--- config.mk ---
export PLATFORM = ihp-sg13g2
export DESIGN_NAME = alu_share_arbiter
export DESIGN_NICKNAME = d
export VERILOG_FILES = /design/src/rtl/alu_share_arbiter.sv
export SDC_FILE = /design/constraint.sdc
export NUM_CORES = 1
export LEC_CHECK = 0
export ABC_CLOCK_PERIOD_IN_PS = 2800
export BUFFER_PORTS_ARGS = -buffer_cell sg13g2_buf_4
export CAP_MARGIN = 20
export CORE_AREA = 18 18 103 106
export CTS_CLUSTER_SIZE = 4
export DETAILED_ROUTE_END_ITERATION = 10
export DIE_AREA = 0 0 121 124
export MAX_ROUTING_LAYER = Metal4
export PLACE_DENSITY = 0.85
export REMOVE_ABC_BUFFERS = 1
export SKIP_LAST_GASP = 1
export SLEW_MARGIN = 20
export SYNTH_ARGS = -nofsm -noshare
export SYNTH_HDL_FRONTEND = slang
export SYNTH_SLANG_ARGS = --single-unit
--- constraint.sdc ---
create_clock -name clk -period 2.8 [get_ports clk]
set_input_delay 0.84 -clock clk [delete_from_list [all_inputs] [get_ports clk]]
set_output_delay 0.84 -clock clk [all_outputs]
set_load 0.01 [all_outputs]
--- src/rtl/alu_share_arbiter.sv ---
// alu_share_arbiter: shares one combinational ALU between an execute-stage
// requester (A) and an auxiliary requester (B). Results are captured into a
// single-entry response buffer and returned over a valid/ready handshake.
// The condition codes follow port-A arithmetic only.
module alu_share_arbiter #(
    parameter int WIDTH        = 16,
    parameter bit FIXED_PRIO_A = 1'b0
) (
    input  logic             clk,
    input  logic             rst,

    input  logic             a_req_valid,
    output logic             a_req_ready,
    input  logic [WIDTH-1:0] a_in1,
    input  logic [WIDTH-1:0] a_in2,
    input  logic [2:0]       a_op,
    output logic             a_resp_valid,
    input  logic             a_resp_ready,

    input  logic             b_req_valid,
    output logic             b_req_ready,
    input  logic [WIDTH-1:0] b_in1,
    input  logic [WIDTH-1:0] b_in2,
    input  logic [2:0]       b_op,
    output logic             b_resp_valid,
    input  logic             b_resp_ready,

    output logic [WIDTH-1:0] resp_data,

    output logic [WIDTH-1:0] alu_in1,
    output logic [WIDTH-1:0] alu_in2,
    output logic [2:0]       alu_ctrl,
    input  logic [WIDTH-1:0] alu_out,
    input  logic             alu_carry,

    output logic [2:0]       ccr
);

    localparam logic [2:0] OP_NOP = 3'b000;
    localparam logic [2:0] OP_ADD = 3'b001;

    typedef enum logic {EMPTY = 1'b0, FULL = 1'b1} state_t;

    state_t state, state_nxt;
    logic   owner;        // 0 = A holds the buffer, 1 = B
    logic   ptr;          // round-robin pointer: 0 = A next, 1 = B next
    logic   owner_ready;
    logic   can_accept;
    logic   both;
    logic   grant_a;
    logic   grant_b;
    logic   grant;
    logic   op_legal;     // granted op is one of add/not/pass1/pass2

    // Arbitration: a slot exists when the buffer is empty or drains this cycle
    always_comb begin
        owner_ready = owner ? b_resp_ready : a_resp_ready;
        can_accept  = (state == EMPTY) || owner_ready;
        both        = a_req_valid && b_req_valid;
        grant_a     = can_accept && a_req_valid &&
                      (!b_req_valid || FIXED_PRIO_A || !ptr);
        grant_b     = can_accept && b_req_valid && !grant_a;
        grant       = grant_a || grant_b;
        a_req_ready = grant_a;
        b_req_ready = grant_b;
    end

    // ALU drive: illegal opcodes go to the ALU as nop so it never sees them
    always_comb begin
        alu_in1  = '0;
        alu_in2  = '0;
        alu_ctrl = OP_NOP;
        op_legal = 1'b0;
        if (grant_a) begin
            alu_in1  = a_in1;
            alu_in2  = a_in2;
            op_legal = (a_op >= 3'b001) && (a_op <= 3'b100);
            alu_ctrl = op_legal ? a_op : OP_NOP;
        end else if (grant_b) begin
            alu_in1  = b_in1;
            alu_in2  = b_in2;
            op_legal = (b_op >= 3'b001) && (b_op <= 3'b100);
            alu_ctrl = op_legal ? b_op : OP_NOP;
        end
    end

    // Buffer occupancy state register
    always_ff @(posedge clk or posedge rst) begin
        if (rst) state <= EMPTY;
        else     state <= state_nxt;
    end

    // Next-state: a grant always (re)fills; a drain without grant empties
    always_comb begin
        state_nxt = state;
        case (state)
            EMPTY: state_nxt = grant ? FULL : EMPTY;
            FULL:  state_nxt = (owner_ready && !grant) ? EMPTY : FULL;
            default: state_nxt = EMPTY;
        endcase
    end

    // Response valid goes only to the port that owns the buffered result
    always_comb begin
        a_resp_valid = (state == FULL) && !owner;
        b_resp_valid = (state == FULL) &&  owner;
    end

    // Capture result and owner at the grant edge; nop/illegal return zero
    always_ff @(posedge clk or posedge rst) begin
        if (rst) begin
            owner     <= 1'b0;
            resp_data <= '0;
        end else if (grant) begin
            owner     <= grant_b;
            resp_data <= op_legal ? alu_out : '0;
        end
    end

    // Pointer flips only on contended grants
    always_ff @(posedge clk or posedge rst) begin
        if (rst)               ptr <= 1'b0;
        else if (both && grant) ptr <= ~ptr;
    end

    // CCR {neg, carry, zero}: port-A legal ops only; carry from add only
    always_ff @(posedge clk or posedge rst) begin
        if (rst) begin
            ccr <= 3'b000;
        end else if (grant_a && op_legal) begin
            ccr[2] <= alu_out[WIDTH-1];
            ccr[0] <= (alu_out == '0);
            if (alu_ctrl == OP_ADD) ccr[1] <= alu_carry;
        end
    end

endmodule

==> metrics, run 1 <==
synthesized cell area roughly 3200 µm²; Pwr per Cell Area 310 nW/µm²; # resized after CTS 0; Yosys warning total 1; cell repeated most along the worst path buf_1; area delta synth->final 67.2%; CP Launch Type primary input; status complete, no violations; Max Fclk roughly 370 MHz; register area share after synthesis around 34%; die span in x between 100 and 150 µm; largest net degree at the start of global routing 9; vias per cell about 5.2; Finished Cell Area around 5300 µm²; commonest non-fill, non-tap cell in the layout buf_4; RD Place Congestion approximately 0.84; CTS tree built; fin. max-slew vios 0; # Max-Cap Violations 0; Routed wire per std cell 25.6 µm; DRC 0; LEAKAGE between 0.15 and 0.2 µW; # diodes 0; first-pass GRT wire length roughly 15000 µm; deepest clock path buffer count 2; final-report setup violation count 0; fin nets ~500; minimum hold slack between 300 and 400 ps; clk slew on worst S/H paths approximately 40 ps; final worst path period share approximately 95%; max-fanout violation count 0; Die Y about 120 µm; later-pin clock latency in the skew report between 150 and 200 ps; type of the worst setup path primary input to output port; Critical Path Fanout Max 8; pre-CTS WS about 140 ps; Seq cells post-synth 22; Worst Tran Pin Value 374 ps; Total GRT Usage around 13%; number of global-route vias before repair 2208; critical path's slowest cell buf_1; Hold Buf Count CTS 0; antenna-violating nets left 0; DR pass1 iterations 6; Critical Path RT approximately 2000 ps; initial antenna violation count 0; # IOs 151; Syn Area/Cell about 14 µm²; Max H-tree Level 2; DR vias 2050; CTS Buf Count 5; critical-path cell list buf_4 > mux2_2 > nand2b_1 > buf_1 > buf_1 > buf_1 > nand3_1 > o21ai_1 > buf_4; Unique masters post-synth 26; worst relative slew slack between 80 and 90%; commonest cells after routing, fill and taps aside buf_4, inv_1, o21ai_1; row cnt 23; drt total wl approximately 10000 µm; RSZ-0062 raised after global routing false; Cells after Synth approximately 220; effective utilization at floorplan a little over two fifths; DIE AREA between 15000 and 20000 µm²; layout cell share with drive strength beyond 1 between 40 and 50%; Hold Fails Final Rpt 0; fill cell count 357; Final WS setup 132 ps; Area after DPL ~5200 µm²; Core ar. 7340 µm²; tap cells 0; global route total overflow 0; Worst IR Drop VDD ~1.5 mV; Worst Skew ~2.0 ps; post-CTS setup buffer count 0; Final min period roughly 2700 ps; Critical Path AT 1830 ps; # port buffers 150; Final HPWL DP between 8000 and 9000 µm; endpoint class of the critical path output port; max incr delay on CP 150 ps; clock root cell buf_4; total clock sinks 22; First DRT Iteration DRCs between 90 and 100; final setup TNS 0 ps; Worst Hold Class flip-flop to flip-flop
-- metrics by stage --
stage | power, µW | instances | utilization (%)
5_1_grt | 1740 | 393 | 72.3
3_3_place_gp | 1500 | 385 | 71.1
4_1_cts | 1660 | 393 | 72.3
6_report | 1640 | 393 | 72.3
3_5_place_dp | 1520 | 386 | 71.2
2_1_floorplan | 1020 | 208 | -
-- sequential cells by signal, summed over array words and instances, names as in the netlist --
| name | count |
|---|---|
| ccr | 3 |
| owner | 1 |
| ptr | 1 |
| resp_data | 16 |
| state | 1 |
-- worst max-delay path, delay by kind of cell --
kind,cells,cell delay [ps]
multiplexers,1,120
AO/OA/AOI/OAI,1,60
AND/OR/NAND/NOR,2,210
buffers and inverters,5,590
-- layout make-up --
cell class | instances | area (µm²) | share of cell area (%)
clock inverter | 2 | 10.9 | 0.205
multi-input combinational | 146 | 1540 | 29.1
clock buffer | 5 | 72.6 | 1.37
sequential | 22 | 1080 | 20.3
inverter | 40 | 218 | 4.10
timing repair buffer | 178 | 2390 | 45.0
-- Yosys cell counts --
cell | count | area share [%]
inv_1 | 40 | 6.9
o21ai_1 | 36 | 10
nand3_1 | 35 | 10
dfrbpq_1 | 22 | 34
and2_1 | 19 | 5.4
mux2_1 | 19 | 11
buf_1 | 6 | 1.4
nand2_1 | 5 | 1.1
nor2_1 | 5 | 1.1
buf_16 | 4 | 5.7
buf_8 | 4 | 3.0
nor4_1 | 4 | 1.4
a221oi_1 | 3 | 1.4
nand2b_1 | 3 | 0.86
nor2b_1 | 3 | 0.86
a21oi_1 | 2 | 0.57
a22oi_1 | 2 | 0.68
buf_2 | 2 | 0.57
nand4_1 | 2 | 0.69
or3_1 | 2 | 0.80
and4_1 | 1 | 0.46
mux2_2 | 1 | 0.63
nor3_1 | 1 | 0.29
or2_1 | 1 | 0.29
or4_1 | 1 | 0.46
xnor2_1 | 1 | 0.46
-- routing by layer --
metal | vias up | wire [µm] | track usage [%]
Metal5 | - | 0 | -
Metal4 | 0 | 236 | 0
Metal3 | 42 | 4530 | 14.5
Metal2 | 902 | 5280 | 23.6
Metal1 | 1106 | - | -
-- logic make-up after synthesis --
group,count (synthesis),share of synthesized area [%]
flops,22,33.9
compound gates,43,12.9
xor+xnor,1,0.457
simple gates,82,23.8
mux,20,11.5
buf+inv,56,17.5
-- power by group --
group | total, µW | internal (µW) | switching [µW]
clock network | 135 | 67.9 | 66.8
logic | 854 | 489 | 365
registers | 656 | 603 | 52.2
total | 1640 | 1160 | 484
-- worst paths after layout --
check	slack, ps	startpoint	cells past startpoint	to
max	130	a_resp_ready	9	alu_in2[15]
max in group asynchronous	1490	rst	3	resp_data[0]
min in group asynchronous	1010	rst	2	ccr[1]
max reg2reg	1370	owner	5	resp_data[3]
min	330	ccr[2]	1	ccr[2]
min reg2reg	330	ccr[2]	1	ccr[2]
(Power assumes the default switching activity.)
==> run 2: changes to the inputs <==
ABC_CLOCK_PERIOD_IN_PS = 2900   (was 2800)
BUFFER_PORTS_ARGS = -buffer_cell sg13g2_buf_1   (was -buffer_cell sg13g2_buf_4)
CORE_AREA = 18 18 130 89   (was 18 18 103 106)
DIE_AREA = 0 0 148 107   (was 0 0 121 124)
PLACE_DENSITY = 0.81   (was 0.85)
clock period = 2.9 ns   (was 2.8 ns; I/O delays follow)
==> metrics, run 2 (same netlist as run 1, synthesis figures left out) <==
minimum hold slack between 300 and 400 ps; LEAKAGE 0.228 µW; global route total overflow 0; endpoint class of the critical path output port; register bank with the most flops resp_data; die span in x ~150 µm; # resized after CTS 0; Hold Path Cell Cnt 1; Worst IR Drop VDD roughly 4.7 mV; First DRT Iteration DRCs 98; Critical R2R Capture resp_data[12]; fin. max-slew vios 0; Post-Layout Cell Count 388; # IOs approximately 150; clock root cell buf_4; max reg flops 16; Max Fclk about 360 MHz; largest net degree at the start of global routing 9; DIE AREA 15800 µm²; Total GRT Usage about 11%; final-report setup violation count 0; Critical Path AT 1930 ps; Final min period 2800 ps; max-fanout violation count 0; commonest non-fill, non-tap cell in the layout buf_1; combinational share of power 44.8%; Worst Skew between 3 and 4 ps; Hold Buf Count CTS 0; vias per cell around 5.2; # diodes 0; drt total wl 9660 µm; DR pass1 iterations 4; Hold Fails Final Rpt 0; post-CTS setup buffer count 0; Die Y about 110 µm; wire length on Metal3 3720 µm; first-pass GRT wire length approximately 14000 µm; Pwr per Cell Area 329 nW/µm²; Multi-input gate area around 1500 µm²; DRC 0; Max H-tree Level 2; clk slew on worst S/H paths 50 ps; antenna-violating nets left 0; switching power between 400 and 500 µW; area delta synth->final 32.7%; reg2reg start owner; # Max-Cap Violations 0; CTS tree built; row cnt 18; total clock sinks 22; later-pin clock latency in the skew report 190 ps; type of the worst setup path primary input to output port; status complete, no violations; fin nets roughly 480; Critical Path RT a little over 2000 ps; hold path endpoint ccr[1]; Core ar. ~7600 µm²; Hold Startpoint ccr[1]; RD Place Congestion approximately 0.77; DRT Metal2 WL 5770 µm; Worst Tran Pin Value approximately 270 ps; register area between 1000 and 1500 µm²; Reg power frac between 40 and 50%; effective utilization at floorplan 41.9%; initial antenna violation count 0; worst relative slew slack about nine tenths; # port buffers 150; Final HPWL DP 8630 µm; Routed wire per std cell around 25 µm; RSZ-0062 raised after global routing false; layout cell share with drive strength beyond 1 3.35%; Clock Power Share under 10%; Worst Hold Class flip-flop to flip-flop; CP Launch Type primary input; Critical Path Fanout Max 8; commonest cells after routing, fill and taps aside buf_1, inv_1, o21ai_1; number of global-route vias before repair 2051; CTS Buf Count 5; tap cells 0; routed wl Metal4 between 150 and 200 µm; worst reg-to-reg path cell count 5; DR vias 2000; largest registers resp_data x16, ccr x3; # placed instances between 300 and 400; fill cell count approximately 450; final worst path period share a little over nine tenths; deepest clock path buffer count 2; r2r setup slk ~1600 ps; Pint ~930 µW; Switching Fraction 32.6%
## run 2: cell types whose count changed in the layout (fill, tap and decap cells not counted), sizes merged
cell	delta
buf	-5
## run 2: through the flow
stage	TNS [ps]	utilization, %	total power (µW)	cell area, µm²	setup WS (ps)
floorplan	-17460	-	982	2840	-534
global route	0	55.7	1480	4220	23.1
global placement	0	54.5	1240	4130	178
detailed placement	0	54.5	1260	4130	109
finish	0	55.7	1390	4220	105
CTS	0	55.7	1400	4220	106
## run 2: how the worst max path moves through the flow
stage | from | end | slack [ps] | depth (start not counted)
after floorplan | a_resp_ready | alu_in1[0] | -530 | 4
after global placement | a_resp_ready | alu_in1[1] | 180 | 9
after detailed placement | a_resp_ready | alu_in1[5] | 110 | 9
after CTS | a_resp_ready | alu_in1[5] | 110 | 9
after global routing | a_resp_ready | alu_in1[1] | 20 | 9
final | a_resp_ready | alu_in1[5] | 100 | 9
## run 2: cell type report
type	instances	area share (%)
clock buffers	5	1.72
clock inverters	2	0.258
inverters	40	5.16
multi-input cells	146	36.6
flip-flops and latches	22	25.6
repair buffers	173	30.7
## run 2: power by group through the flow
| stage | Sequential, µW | Combinational [µW] | Clock [µW] |
|---|---|---|---|
| 6_report | 632 | 621 | 133 |
| 5_1_grt | 643 | 687 | 148 |
| 4_1_cts | 632 | 629 | 136 |
| 3_5_place_dp | 637 | 627 | 0 |
| 3_3_place_gp | 630 | 610 | 0 |
| 2_1_floorplan | 647 | 335 | 0 |
## run 2: worst max-delay path, stage by stage
cell and delay, ps:
buf_1 50, mux2_2 120, nand2b_1 80, buf_2 120, buf_1 170, buf_1 200
nand3_1 130, o21ai_1 70, buf_1 120
## run 2: per-layer routing
| metal | track usage, % | share of wire (%) | vias up |
|---|---|---|---|
| Metal3 | 11.2 | 38 | 51 |
| Metal5 | - | 0 | - |
| Metal1 | - | - | 1099 |
| Metal2 | 22.7 | 60 | 850 |
| Metal4 | 0 | 1.8 | 0 |
